[src/rtl/bsg_print_stat_event_queue.sv]
// Circular buffer of print_stat events (tag, timestamp, sequence number) drained
// by the host through a valid/yumi handshake, with drop accounting on overflow.
module bsg_print_stat_event_queue #(
  parameter int data_width_p     = 32,
  parameter int ctr_width_p      = 64,
  parameter int els_p            = 8,
  parameter int drop_ctr_width_p = 16,
  parameter int seq_width_p      = 16
) (
  input  logic                         clk_i,
  input  logic                         reset_i,
  input  logic                         en_i,
  input  logic                         clear_i,
  input  logic                         print_stat_v_i,
  input  logic [data_width_p-1:0]      print_stat_tag_i,
  input  logic [ctr_width_p-1:0]       global_ctr_i,
  output logic                         v_o,
  output logic [data_width_p-1:0]      tag_o,
  output logic [ctr_width_p-1:0]       ts_o,
  output logic [seq_width_p-1:0]       seq_o,
  input  logic                         yumi_i,
  output logic [$clog2(els_p+1)-1:0]   count_o,
  output logic [drop_ctr_width_p-1:0]  drop_count_o,
  output logic                         overflow_o
);

  localparam int ptr_width_lp   = $clog2(els_p);
  localparam int count_width_lp = $clog2(els_p+1);
  localparam logic [count_width_lp-1:0] full_count_lp = count_width_lp'(els_p);

  logic [data_width_p-1:0] tag_mem [els_p];
  logic [ctr_width_p-1:0]  ts_mem  [els_p];
  logic [seq_width_p-1:0]  seq_mem [els_p];

  logic [ptr_width_lp-1:0]     rd_ptr_reg, rd_ptr_next;
  logic [ptr_width_lp-1:0]     wr_ptr_reg, wr_ptr_next;
  logic [count_width_lp-1:0]   count_reg, count_next;
  logic [seq_width_p-1:0]      seq_reg, seq_next;
  logic [drop_ctr_width_p-1:0] drop_count_reg, drop_count_next;
  logic                        overflow_reg, overflow_next;

  logic event_v, full, deq, enq, drop;

  assign event_v = print_stat_v_i & en_i;
  assign full    = (count_reg == full_count_lp);
  assign v_o     = (count_reg != '0);
  assign deq     = yumi_i & v_o;
  // When full, only a same-cycle dequeue makes room for the incoming event.
  assign enq     = event_v & (full ? deq : 1'b1);
  assign drop    = event_v & full & ~deq;

  always_ff @(posedge clk_i) begin
    if (enq) begin
      tag_mem[wr_ptr_reg] <= print_stat_tag_i;
      ts_mem[wr_ptr_reg]  <= global_ctr_i;
      seq_mem[wr_ptr_reg] <= seq_reg;
    end
  end

  assign tag_o        = v_o ? tag_mem[rd_ptr_reg] : '0;
  assign ts_o         = v_o ? ts_mem[rd_ptr_reg]  : '0;
  assign seq_o        = v_o ? seq_mem[rd_ptr_reg] : '0;
  assign count_o      = count_reg;
  assign drop_count_o = drop_count_reg;
  assign overflow_o   = overflow_reg;

  always_comb begin
    rd_ptr_next     = deq ? rd_ptr_reg + ptr_width_lp'(1) : rd_ptr_reg;
    wr_ptr_next     = enq ? wr_ptr_reg + ptr_width_lp'(1) : wr_ptr_reg;
    seq_next        = enq ? seq_reg + seq_width_p'(1) : seq_reg;
    count_next      = count_reg;
    drop_count_next = drop_count_reg;
    overflow_next   = overflow_reg;
    if (enq & ~deq) begin
      count_next = count_reg + count_width_lp'(1);
    end else if (~enq & deq) begin
      count_next = count_reg - count_width_lp'(1);
    end
    // A clear in the same cycle as a drop takes priority.
    if (clear_i) begin
      drop_count_next = '0;
      overflow_next   = 1'b0;
    end else if (drop) begin
      overflow_next = 1'b1;
      if (drop_count_reg != '1) begin
        drop_count_next = drop_count_reg + drop_ctr_width_p'(1);
      end
    end
  end

  always_ff @(posedge clk_i or posedge reset_i) begin
    if (reset_i) begin
      rd_ptr_reg     <= '0;
      wr_ptr_reg     <= '0;
      count_reg      <= '0;
      seq_reg        <= '0;
      drop_count_reg <= '0;
      overflow_reg   <= 1'b0;
    end else begin
      rd_ptr_reg     <= rd_ptr_next;
      wr_ptr_reg     <= wr_ptr_next;
      count_reg      <= count_next;
      seq_reg        <= seq_next;
      drop_count_reg <= drop_count_next;
      overflow_reg   <= overflow_next;
    end
  end

endmodule

[config.mk]
export PLATFORM = ihp-sg13g2
export DESIGN_NAME = bsg_print_stat_event_queue
export DESIGN_NICKNAME = d
export VERILOG_FILES = /design/src/rtl/bsg_print_stat_event_queue.sv
export SDC_FILE = /design/constraint.sdc
export NUM_CORES = 1
export LEC_CHECK = 0
export ABC_AREA = 1
export BUFFER_PORTS_ARGS = -buffer_cell sg13g2_buf_2
export CAP_MARGIN = 5
export CORE_MARGIN = 20
export CORE_UTILIZATION = 40
export CTS_CLUSTER_DIAMETER = 150
export CTS_CLUSTER_SIZE = 4
export DETAILED_ROUTE_END_ITERATION = 16
export MAX_ROUTING_LAYER = Metal4
export SLEW_MARGIN = 10
export SYNTH_ARGS = -nofsm -noshare
export SYNTH_HDL_FRONTEND = slang
export SYNTH_SLANG_ARGS = --single-unit
export TNS_END_PERCENT = 5
[constraint.sdc]
create_clock -name clk_i -period 2.4 [get_ports clk_i]
set_input_delay 0.24 -clock clk_i [delete_from_list [all_inputs] [get_ports clk_i]]
set_output_delay 0.24 -clock clk_i [all_outputs]
set_load 0.01 [all_outputs]
=== Yosys cells after proc, flatten, opt, wreduce, memory -nomap -nowiden ===
Memory sizes are Yosys's and may differ from the RTL's.
Cells that the tools add are included.

* Register bits: 43
* Latch bits: 0
* Bits in writable memories: 896
* Memory bits (read-only): 0
* Input bits: 102
* Logic and storage cells: 44
* Memories: 3

* Add/subtract/negate cells: 6
* $mul: 0
* Div/mod/pow operators: 0
* Order comparisons: 0
* Equal/unequal tests: 2
* Shifts and indexed selects: 0
* Muxes and demuxes: 13
* Bitwise operators: 9
* Reductions and logical operators: 5

{| class="wikitable"
|+ Memories
! memory !! words !! width !! read ports !! clocked after memory_dff !! write ports !! line !! source
|-
| ts_mem || 8 || 64 || 1 || 0 || 1 || 32 || <nowiki>logic [ctr_width_p-1:0] ts_mem [els_p];</nowiki>
|-
| tag_mem || 8 || 32 || 1 || 0 || 1 || 31 || <nowiki>logic [data_width_p-1:0] tag_mem [els_p];</nowiki>
|-
| seq_mem || 8 || 16 || 1 || 0 || 1 || 33 || <nowiki>logic [seq_width_p-1:0] seq_mem [els_p];</nowiki>
|}

{| class="wikitable"
|+ Operators by type and width
! kind !! count
|-
| $mux 16 || 4
|-
| $mux 64 || 1
|-
| $add 16x1->16 const B || 2
|-
| $mux 32 || 1
|-
| $ne 16x16->1 const B || 1
|-
| $mux 4 || 2
|-
| $and 1x1->1 || 7
|-
| $add 3x1->3 const B || 2
|-
| $reduce_bool 2->1 || 3
|-
| $mux 1 || 5
|-
| $add 4x1->4 const B || 1
|-
| $eq 4x4->1 const B || 1
|-
| $reduce_bool 4->1 || 1
|-
| $sub 4x1->4 const B || 1
|-
| $not 1->1 || 2
|-
| $reduce_and 2->1 || 1
|}

=== Longest topological paths before layout ===
Gate-level depths: netlist (run 1).

* Depth after elaboration: 8
* Mapped depth: 15
* Gate-level depth less buffers: 12

=== Worst setup path after synthesis (run 1) ===
OpenSTA, ideal clock, no wires.

* Path kind: register to register
* Start: register drop_count_reg[0] (netlist: drop_count_o[0])
* End: register drop_count_reg[10] (netlist: drop_count_o[10])
* Library setup time: 0.118 ns
* Data arrival time: 1.593 ns
* Required time: 2.282 ns
* Path slack: 0.689 ns
* Cell stages (with the launch flop): 16
* Path buffers: 4
* Cell sequence: dfrbpq_1 buf_16 nand2_2 nor3_2 nand4_1 nor3_2 nand4_1 buf_4 nor3_2 nand3_1 nand2_2 buf_8 nand2_2 buf_8 nand2_2 nand2_2

* Word-level cells in the longest chain between the ends: 4

{| class="wikitable"
|+ Ends and longest elaborated chain
! what !! line !! source
|-
| from (decl) || 39 || <nowiki>logic [drop_ctr_width_p-1:0] drop_count_reg, drop_count_next;</nowiki>
|-
| from (signal assigned) || 104 || <nowiki>drop_count_reg <= drop_count_next;</nowiki>
|-
| $add 16x1->16 || 86 || <nowiki>drop_count_next = drop_count_reg + drop_ctr_width_p'(1);</nowiki>
|-
| $mux 16 || 85 || <nowiki>if (drop_count_reg != '1) begin</nowiki>
|-
| $mux 16 || 83 || <nowiki>end else if (drop) begin</nowiki>
|-
| $mux 16 || 80 || <nowiki>if (clear_i) begin</nowiki>
|}

Several ways; a longest one is shown, not always the timed one. The select of a mux whose other input is x is not followed.
A chain may end at the register's enable or synchronous reset.

=== Final worst setup path (run 1) ===
* Start: register rd_ptr_reg[1]
* End: output port ts_o[59]

* Word-level cells in the longest chain between the ends: 2

{| class="wikitable"
|+ Ends and longest elaborated chain
! what !! line !! source
|-
| from (decl) || 35 || <nowiki>logic [ptr_width_lp-1:0] rd_ptr_reg, rd_ptr_next;</nowiki>
|-
| from (signal assigned) || 100 || <nowiki>rd_ptr_reg <= rd_ptr_next;</nowiki>
|-
| $mem_v2 8x64 || -- ||
|-
| $mux 64 || 61 || <nowiki>assign ts_o = v_o ? ts_mem[rd_ptr_reg] : '0;</nowiki>
|-
| to (decl) || 19 || <nowiki>output logic [ctr_width_p-1:0] ts_o,</nowiki>
|}

Every way passes these cells.

==> flow_summary.json, run 1 <==
{
  "grt-ovfl-total": 0,
  "grt_pass1_wl_microns": 261000,
  "drive_gt1_share_pct": 11.0,
  "coreArea_sq_um": 194000,
  "setup_viol": 0,
  "worst_hold_slack_ns": 0.142,
  "regMostFlops": "ts_mem",
  "timing.rr.end": "seq_mem[3][5]",
  "ff2ff_setup_slack_ns": 0.31,
  "pre_cts_ws_ns": 0.278,
  "die_h_microns": 484,
  "final_common_cell": "nand2_1",
  "hold_violations": 0,
  "post-cts-setup-buffers": 0,
  "grt_max_degree": 17,
  "largest_reg_flops": 512,
  "synth_area_leaders": "dfrbpq_1 (58%), o21ai_1 (10%), nand2_1 (9.5%)",
  "drtIter0Drc": 1481,
  "synth_comb_area_leader": "simple AND/OR/NAND/NOR gates",
  "antenna_cells": 0,
  "ys_ff_latch": 939,
  "worstMarginPinSlew_ns": 0.346,
  "final_nets": 6569,
  "reg2regPathDepth": 12,
  "synth_xor_area_share_pct": 0.313,
  "yosysUniqueCellTypes": 26,
  "layout_common_cells": "nand2_1 (1030), dfrbpq_1 (937), o21ai_1 (903)",
  "peakVddDrop_mv": 31.4,
  "ios": 236,
  "critPathCaptureType": "output pin",
  "dr.pass1.iters": 5,
  "min_delay_path_depth": 3,
  "min_period_over_period_pct": 90.4,
  "cap_viol_max_count": 0,
  "synth_cells": 4777,
  "fillers": 10600,
  "clk_pin_slew_worst_paths_ns": 0.02,
  "start_util_pct": 40.5,
  "required_ns": 2.16,
  "die-area_sq_um": 234000,
  "timing.rr.start": "count_o[0]",
  "gp_congestion": 0.616,
  "tns_ns": 0,
  "p_leak_nw": 6400,
  "clock_latency_ns": 0.42,
  "holdPathEnd": "ts_mem[5][60]",
  "power_mw": 76.9,
  "worst-setup-path-type": "reg2out",
  "synth_top_area_cell": "dfrbpq_1",
  "cts-buffers-inserted": 316,
  "fmax_mhz": 461,
  "cts_buffer_depth": 4,
  "multi_input_area_sq_um": 28900,
  "taps": 0,
  "synth-compound-area-share_pct": 13.4,
  "antenna_found_initial": 0,
  "status": "finished with violations",
  "syn-cell-area_sq_um": 78800,
  "fin_crit_ns": 2.17,
  "ys_seq_area_share_pct": 58.4,
  "pwr_density_cell_nw_per_um2": 735,
  "rows": 116,
  "muxShareOfSynthArea_pct": 0,
  "yosys.area.top_type_share_pct": 58.4,
  "start_kind": "flip-flop",
  "rsz0062_at_grt": "yes",
  "critPathArrivalTime_ns": 1.93,
  "hpwl_microns": 123000,
  "skew_ns": 0.0104,
  "drc": 0,
  "finalWirelength_microns": 169000,
  "syn_area_per_cell_sq_um": 16.5,
  "synthSimpleGateAreaFrac_pct": 23.0,
  "wire_per_inst_microns": 26.0,
  "max-slew-margin-rel_pct": 86.2,
  "clkSinkCount": 939,
  "seqCellArea_sq_um": 46000,
  "finalMaxSlewViolations": 0,
  "setup_ws_ns": 0.231,
  "synthToLayoutAreaGrowth_pct": 32.8,
  "violations": "max-fanout violations",
  "path_max_fanout": 8,
  "worstHoldPathType": "in2reg",
  "die_x_microns": 484,
  "grt_usage_pct": 12.6,
  "htreeDepth": 6,
  "worstHoldStart": "global_ctr_i[60]",
  "grt_pass1_vias": 38000,
  "drtAntennaViolNets": 0,
  "portBuffers": 235,
  "largest_registers": "ts_mem: 512 flops, tag_mem: 256 flops, seq_mem: 128 flops",
  "drt-vias-per-instance": 5.61,
  "vias": 36400,
  "tritoncts": "built",
  "cts.root.buffer_cell": "buf_16",
  "drv_fanout": 1,
  "synth_warnings": 1
}
-- cell usage after synthesis (all sizes together) --
library cell	count
inv	146
a22oi	127
nand2	1054
dfrbpq	939
nor2	36
buf	381
xnor2	15
a21oi	105
nor4	2
and2	1
nor2b	5
nand4	5
nand3	471
and3	112
nand2b	452
tiehi	1
o21ai	903
xor2	2
nor3	20
-- how the worst max path moves through the flow --
stage | cells past startpoint | from | endpoint
global route | 9 | rd_ptr_reg[1] | ts_o[59]
CTS | 9 | rd_ptr_reg[0] | tag_o[15]
detailed placement | 10 | rd_ptr_reg[0] | seq_o[15]
finish | 9 | rd_ptr_reg[1] | ts_o[59]
floorplan | 15 | drop_count_o[0] | drop_count_o[10]
global placement | 10 | rd_ptr_reg[0] | seq_o[15]
-- metal layers --
| layer | GRT usage, % | routed length (microns) | vias up |
|---|---|---|---|
| Metal4 | 0.104 | 2940 | 0 |
| Metal3 | 15.6 | 78100 | 469 |
| Metal1 | - | - | 19300 |
| Metal2 | 21.3 | 87800 | 16600 |
| Metal5 | - | 0 | - |
-- power breakdown --
group	internal, mW	total, mW	switching, mW
clock network	20.3	27.3	6.99
registers	30.3	32.5	2.18
logic	7.15	17.1	9.90
total	57.8	76.9	19.1
-- what timing repair did --
item,4_1_cts,5_1_grt
setup endpoints to repair,77,80
resized for setup,16,27
hold buffers,1,0
endpoints found under the hold margin,2,0
-- cells by family (layout without fill, tap and decap cells) --
logic type / Yosys count / after routing
AND/OR/NAND/NOR: 2158 / 2158
flip-flops: 939 / 939
other: 1 / 896
buffers and inverters: 527 / 1342
XOR/XNOR: 17 / 17
AO/OA/AOI/OAI: 1135 / 1135
-- through the flow --
| stage | instance area (sq um) | instances | util, % |
|---|---|---|---|
| detailed placement | 89300 | 6148 | 45.9 |
| global placement | 89300 | 6147 | 45.9 |
| finish | 105000 | 6487 | 53.8 |
| global route | 105000 | 6487 | 53.8 |
| floorplan | 85300 | 5672 | - |
| CTS | 105000 | 6487 | 53.8 |
-- final cells by class --
cell class                      instances  area share, %
Clock inverter                          1        0.00520
Inverter                              146          0.771
Multi-Input combinational cell       3310           27.6
Clock buffer                          337           14.6
Timing Repair Buffer                  858           6.84
Tie cell                              896           6.21
Sequential cell                       939           44.0
-- critical path, cell delays in order (launching register included) --
cell      delay, ns
dfrbpq_1       0.19
inv_2          0.12
buf_2          0.19
buf_1          0.18
buf_1          0.21
buf_1          0.21
nand3_1        0.16
nand3_1        0.06
and3_1         0.13
buf_2          0.09
Note: power is estimated with default switching activity, not from simulation.
==> run 2, diff against run 1 <==
--- a/config.mk
+++ b/config.mk
@@ -6,7 +6,7 @@
 export NUM_CORES = 1
 export LEC_CHECK = 0
 export ABC_AREA = 1
-export BUFFER_PORTS_ARGS = -buffer_cell sg13g2_buf_2
+export BUFFER_PORTS_ARGS = -buffer_cell sg13g2_buf_4
 export CAP_MARGIN = 5
 export CORE_MARGIN = 20
 export CORE_UTILIZATION = 40
==> run 2 against run 1 <==
The flow still finishes with violations (max-fanout violations); fmax shrank 1.7%; combinational power grew 6%; routed wire length up 0.83%; sequential power about the same; sequential share of layout area shrank 0.52 points; critical endpoint is now ts_o[16]; largest power group unchanged; highest routed layer unchanged.
==> flow_summary.json, run 2 (synthesized netlist as in run 1, its figures left out) <==
{
  "ff2ff_setup_slack_ns": 0.30,
  "dr.pass1.iters": 5,
  "ios": 236,
  "drtAntennaViolNets": 0,
  "grt-ovfl-total": 0,
  "tns_ns": 0,
  "required_ns": 2.16,
  "grtUsagemetal2_pct": 21.9,
  "dp_cells": 6159,
  "skew_ns": 0.0118,
  "gr-max-usage-layer": "Metal2",
  "worst-setup-path-type": "reg2out",
  "pwr-share-seq_pct": 41.7,
  "finalMaxSlewViolations": 0,
  "fmax_mhz": 453,
  "status": "finished with violations",
  "clk_pin_slew_worst_paths_ns": 0.02,
  "startpoint": "rd_ptr_reg[0]",
  "pre_cts_ws_ns": 0.220,
  "fin_crit_ns": 2.21,
  "cap_viol_max_count": 0,
  "setup_viol": 0,
  "max-slew-margin-rel_pct": 86.9,
  "cts.root.buffer_cell": "buf_16",
  "taps": 0,
  "combPwrFrac_pct": 23.2,
  "peakVddDrop_mv": 18.4,
  "critPathCapture": "ts_o[16]",
  "power_switching_mw": 19.2,
  "largest_registers": "ts_mem: 512 flops, tag_mem: 256 flops, seq_mem: 128 flops",
  "power.internal_mw": 58.7,
  "critPathCaptureType": "output pin",
  "cts_buffer_depth": 4,
  "wire_per_inst_microns": 26.2,
  "finalNonFillerCells": 6498,
  "worstHoldPathType": "in2reg",
  "synthToLayoutAreaGrowth_pct": 34.4,
  "grt_max_degree": 17,
  "clock_power_share_pct": 35.1,
  "coreArea_sq_um": 194000,
  "final_common_cell": "nand2_1",
  "setup_ws_ns": 0.192,
  "min_period_over_period_pct": 92.0,
  "reg2regPathDepth": 12,
  "die_x_microns": 484,
  "grt_pass1_vias": 38000,
  "tritoncts": "built",
  "timing.rr.end": "ts_mem[5][23]",
  "start_util_pct": 40.5,
  "die_h_microns": 484,
  "largest_reg_flops": 512,
  "clock_latency_ns": 0.42,
  "grt_pass1_wl_microns": 262000,
  "drtIter0Drc": 1488,
  "vias": 36700,
  "antenna_found_initial": 2,
  "p_sw_share_pct": 24.7,
  "regMostFlops": "ts_mem",
  "path_max_fanout": 8,
  "hold_violations": 0,
  "fillers": 10500,
  "final_nets": 6580,
  "pwr_density_cell_nw_per_um2": 736,
  "drt-vias-per-instance": 5.65,
  "drc": 0,
  "htreeDepth": 6,
  "drv_fanout": 1,
  "clkSinkCount": 939,
  "grtUsagemetal4_pct": 0.0493,
  "p_leak_nw": 6340,
  "gp_congestion": 0.614,
  "worstHoldStart": "global_ctr_i[63]",
  "finalWirelength_microns": 170000,
  "multi_input_area_sq_um": 28900,
  "worstMarginPinSlew_ns": 0.327,
  "violations": "max-fanout violations",
  "layout_common_cells": "nand2_1 (1030), dfrbpq_1 (938), o21ai_1 (903)",
  "critPathArrivalTime_ns": 1.97,
  "cts-buffers-inserted": 316,
  "portBuffers": 235,
  "grt.metal3_usage_pct": 15.5,
  "antenna_cells": 0,
  "start_kind": "flip-flop",
  "post-cts-setup-buffers": 0,
  "hpwl_microns": 124000,
  "drive_gt1_share_pct": 10.8,
  "power_mw": 77.9,
  "rows": 116,
  "rsz0062_at_grt": "no",
  "seqCellArea_sq_um": 46000,
  "finish.utilization_pct": 54.5,
  "timing.rr.start": "count_o[0]",
  "die-area_sq_um": 234000,
  "grt_usage_pct": 12.7
}
## run 2: how the worst min path moves through the flow
stage,endpoint,depth (start not counted),slack [ns]
after detailed placement,seq_reg[10],1,0.27
final,ts_mem[2][63],3,0.15
after global placement,seq_reg[10],1,0.27
after global routing,ts_mem[7][54],3,0.06
after CTS,ts_mem[7][2],3,0.03
after floorplan,seq_reg[10],1,0.26
## run 2: timing repair
item	CTS	global route
hold endpoints to repair	2	0
pin swaps	1	0
setup endpoints to repair	38	92
hold buffers	1	0
resized for setup	13	24
## run 2: metal layers
layer | share of wire, % | routed length [microns]
Metal2 | 52 | 89000
Metal4 | 2.0 | 3350
Metal5 | 0 | 0
Metal3 | 46 | 78000
## run 2: stage by stage
step / hold WS (ns) / cell area [sq um]
3_5_place_dp: 0.274 / 90500
5_1_grt: 0.0641 / 106000
3_3_place_gp: 0.273 / 90500
6_report: 0.145 / 106000
4_1_cts: 0.0289 / 106000
2_1_floorplan: 0.260 / 85300
## run 2: power by group through the flow
stage	registers (mW)	logic, mW	clock network [mW]
after floorplan	31.8	11.0	0
after global placement	32.5	17.7	0
after detailed placement	32.6	18.0	0
after CTS	32.5	18.2	27.5
after global routing	33.0	20.2	28.2
final	32.5	18.1	27.4
## run 2: area by class of cell
| cell class | instances | share of cell area, % |
|---|---|---|
| Tie cell | 896 | 6.14 |
| Clock inverter | 1 | 0.00514 |
| Clock buffer | 337 | 14.4 |
| Timing Repair Buffer | 869 | 7.94 |
| Inverter | 146 | 0.761 |
| Sequential cell | 939 | 43.4 |
| Multi-Input combinational cell | 3310 | 27.3 |
## run 2: critical path, stage by stage, from the launching register on
cell and delay (ns):
dfrbpq_2 0.25, buf_1 0.14, buf_2 0.17, buf_2 0.17, buf_1 0.20, buf_2 0.18, nand2b_1 0.08, nand3_1 0.05
nand3_1 0.10, and3_1 0.13, buf_4 0.08
==> run 3, diff against run 2 <==
==> constraint.sdc (replaced) <==
create_clock -name clk_i -period 2.4 [get_ports clk_i]
set_input_delay 0.72 -clock clk_i [delete_from_list [all_inputs] [get_ports clk_i]]
set_output_delay 0.72 -clock clk_i [all_outputs]
set_load 0.01 [all_outputs]
==> run 3 against run 2 <==
The flow still finishes with violations (max-fanout violations); utilization up 1.7 points; sequential power hardly changed; fmax shrank 4.5%; flip-flop and latch count did not move; routed wire length grew 0.13%; clock power about the same; critical path type unchanged; critical endpoint is now ts_o[22]; highest routed layer unchanged.
==> flow_summary.json, run 3 (synthesized netlist as in run 1, its figures left out) <==
{
  "skew_ns": 0.00812,
  "pwr-share-seq_pct": 40.3,
  "worstHoldPathType": "reg2reg",
  "fin_crit_ns": 2.31,
  "taps": 0,
  "finalMaxSlewViolations": 0,
  "grt_pass1_wl_microns": 263000,
  "htreeDepth": 6,
  "drv_fanout": 1,
  "reg2regPathDepth": 12,
  "combPwrFrac_pct": 25.9,
  "path_buf_inv": 5,
  "grt_pass1_vias": 38200,
  "pwr_density_cell_nw_per_um2": 740,
  "finalWirelength_microns": 171000,
  "fillers": 10200,
  "cts-buffers-inserted": 316,
  "crit_family": "buffers and inverters",
  "clock_latency_ns": 0.42,
  "die-area_sq_um": 234000,
  "timing.rr.end": "drop_count_o[10]",
  "finish.utilization_pct": 56.1,
  "final_nets": 6643,
  "clock_power_share_pct": 33.8,
  "required_ns": 1.68,
  "die_h_microns": 484,
  "drc": 0,
  "power.internal_mw": 61.2,
  "synthToLayoutAreaGrowth_pct": 38.5,
  "worst-setup-path-type": "reg2out",
  "hold_violations": 0,
  "die_x_microns": 484,
  "critPathCapture": "ts_o[22]",
  "rows": 116,
  "fmax_mhz": 432,
  "hpwl_microns": 123000,
  "regMostFlops": "ts_mem",
  "grt-ovfl-total": 0,
  "dr.pass1.iters": 5,
  "worstHoldStart": "seq_reg[15]",
  "timing.rr.start": "drop_count_o[1]",
  "grt_usage_pct": 12.7,
  "largest_reg_flops": 512,
  "critPathArrivalTime_ns": 1.59,
  "status": "finished with violations",
  "startpoint": "rd_ptr_reg[0]",
  "gp_congestion": 0.616,
  "path_cells": "nor2_2 -> buf_2 -> buf_16 -> buf_16 -> buf_8 -> a22oi_1 -> nand3_1 -> and3_2 -> buf_8",
  "max-slew-margin-rel_pct": 88.1,
  "cp.depth": 9,
  "worstMarginPinSlew_ns": 0.299,
  "setup_viol": 0,
  "clkSinkCount": 939,
  "drtIter0Drc": 1500,
  "tritoncts": "built",
  "critPathCaptureType": "output pin",
  "setup_ws_ns": 0.0875,
  "path_max_fanout": 8,
  "grt_max_degree": 17,
  "drt-vias-per-instance": 5.59,
  "p_sw_share_pct": 24.2,
  "antenna_found_initial": 0,
  "coreArea_sq_um": 194000,
  "slowest_stage": "dfrbpq_2",
  "start_util_pct": 40.5,
  "cts_buffer_depth": 4,
  "min_delay_path_depth": 1,
  "portBuffers": 235,
  "pre_cts_ws_ns": -0.0394,
  "start_kind": "flip-flop",
  "rsz0062_at_grt": "yes",
  "ff2ff_setup_slack_ns": 0.37,
  "peakVddDrop_mv": 33.1,
  "cap_viol_max_count": 0,
  "min_period_over_period_pct": 96.4,
  "ios": 236,
  "vias": 36700,
  "cts.root.buffer_cell": "buf_16",
  "drtAntennaViolNets": 0,
  "final_common_cell": "nand2_1",
  "largest_registers": "ts_mem: 512 flops, tag_mem: 256 flops, seq_mem: 128 flops",
  "cp_slowest_stage_delay_ns": 0.25,
  "layout_common_cells": "nand2_1 (1030), dfrbpq_1 (936), o21ai_1 (903)",
  "power_switching_mw": 19.5,
  "p_leak_nw": 6260,
  "violations": "max-fanout violations",
  "clk_pin_slew_worst_paths_ns": 0.02,
  "drive_gt1_share_pct": 14.6,
  "antenna_cells": 0,
  "wire_per_inst_microns": 26.0
}
-- run 3: cell count changes in the layout (fill, tap and decap cells not counted), sizes merged --
cell         before   now
dlygate4sd3       1     0
buf            1205  1269
-- run 3: worst min path at each step --
stage	end
5_1_grt	seq_reg[15]
6_report	seq_reg[15]
3_3_place_gp	seq_reg[12]
4_1_cts	seq_reg[15]
2_1_floorplan	seq_reg[10]
3_5_place_dp	seq_reg[15]
-- run 3: layout make-up --
cell class / count / area [sq um] / area share, %
Clock buffer: 337 / 15300 / 14.0
Clock inverter: 1 / 5.44 / 0.00499
Inverter: 146 / 846 / 0.774
Multi-Input combinational cell: 3310 / 28900 / 26.5
Sequential cell: 939 / 46000 / 42.1
Tie cell: 896 / 6500 / 5.96
Timing Repair Buffer: 932 / 11600 / 10.6
-- run 3: stage by stage --
stage                     setup TNS, ns  instance area [sq um]  hold slack, ns  instances  power [mW]
final                                 0                 109000           0.278       6561        80.8
after global routing              -3.45                 109000           0.284       6561        84.4
after CTS                        -0.370                 108000           0.282       6554        79.5
after detailed placement         -0.343                  91300           0.274       6208        50.9
after global placement          -0.0124                  91300           0.272       6205        50.4
after floorplan                       0                  85300           0.260       5672        42.8
-- run 3: routing by layer --
metal	global-route usage (%)	routed length, microns
Metal4	0.0387	3200
Metal5	-	0
Metal3	15.5	77100
Metal2	21.9	90300
-- run 3: repair_timing --
item,in CTS,in global routing
endpoints found under the setup margin,112,112
hold buffers,0,0
pin swaps,17,81
setup buffers,8,8
resized for setup,240,218
-- run 3: power by group through the flow --
stage / clock, mW / sequential (mW) / combinational [mW]
CTS: 27.5 / 32.5 / 19.5
global placement: 0 / 32.5 / 18.0
global route: 28.3 / 33.0 / 23.2
finish: 27.3 / 32.5 / 20.9
detailed placement: 0 / 32.6 / 18.3
floorplan: 0 / 31.8 / 11.0
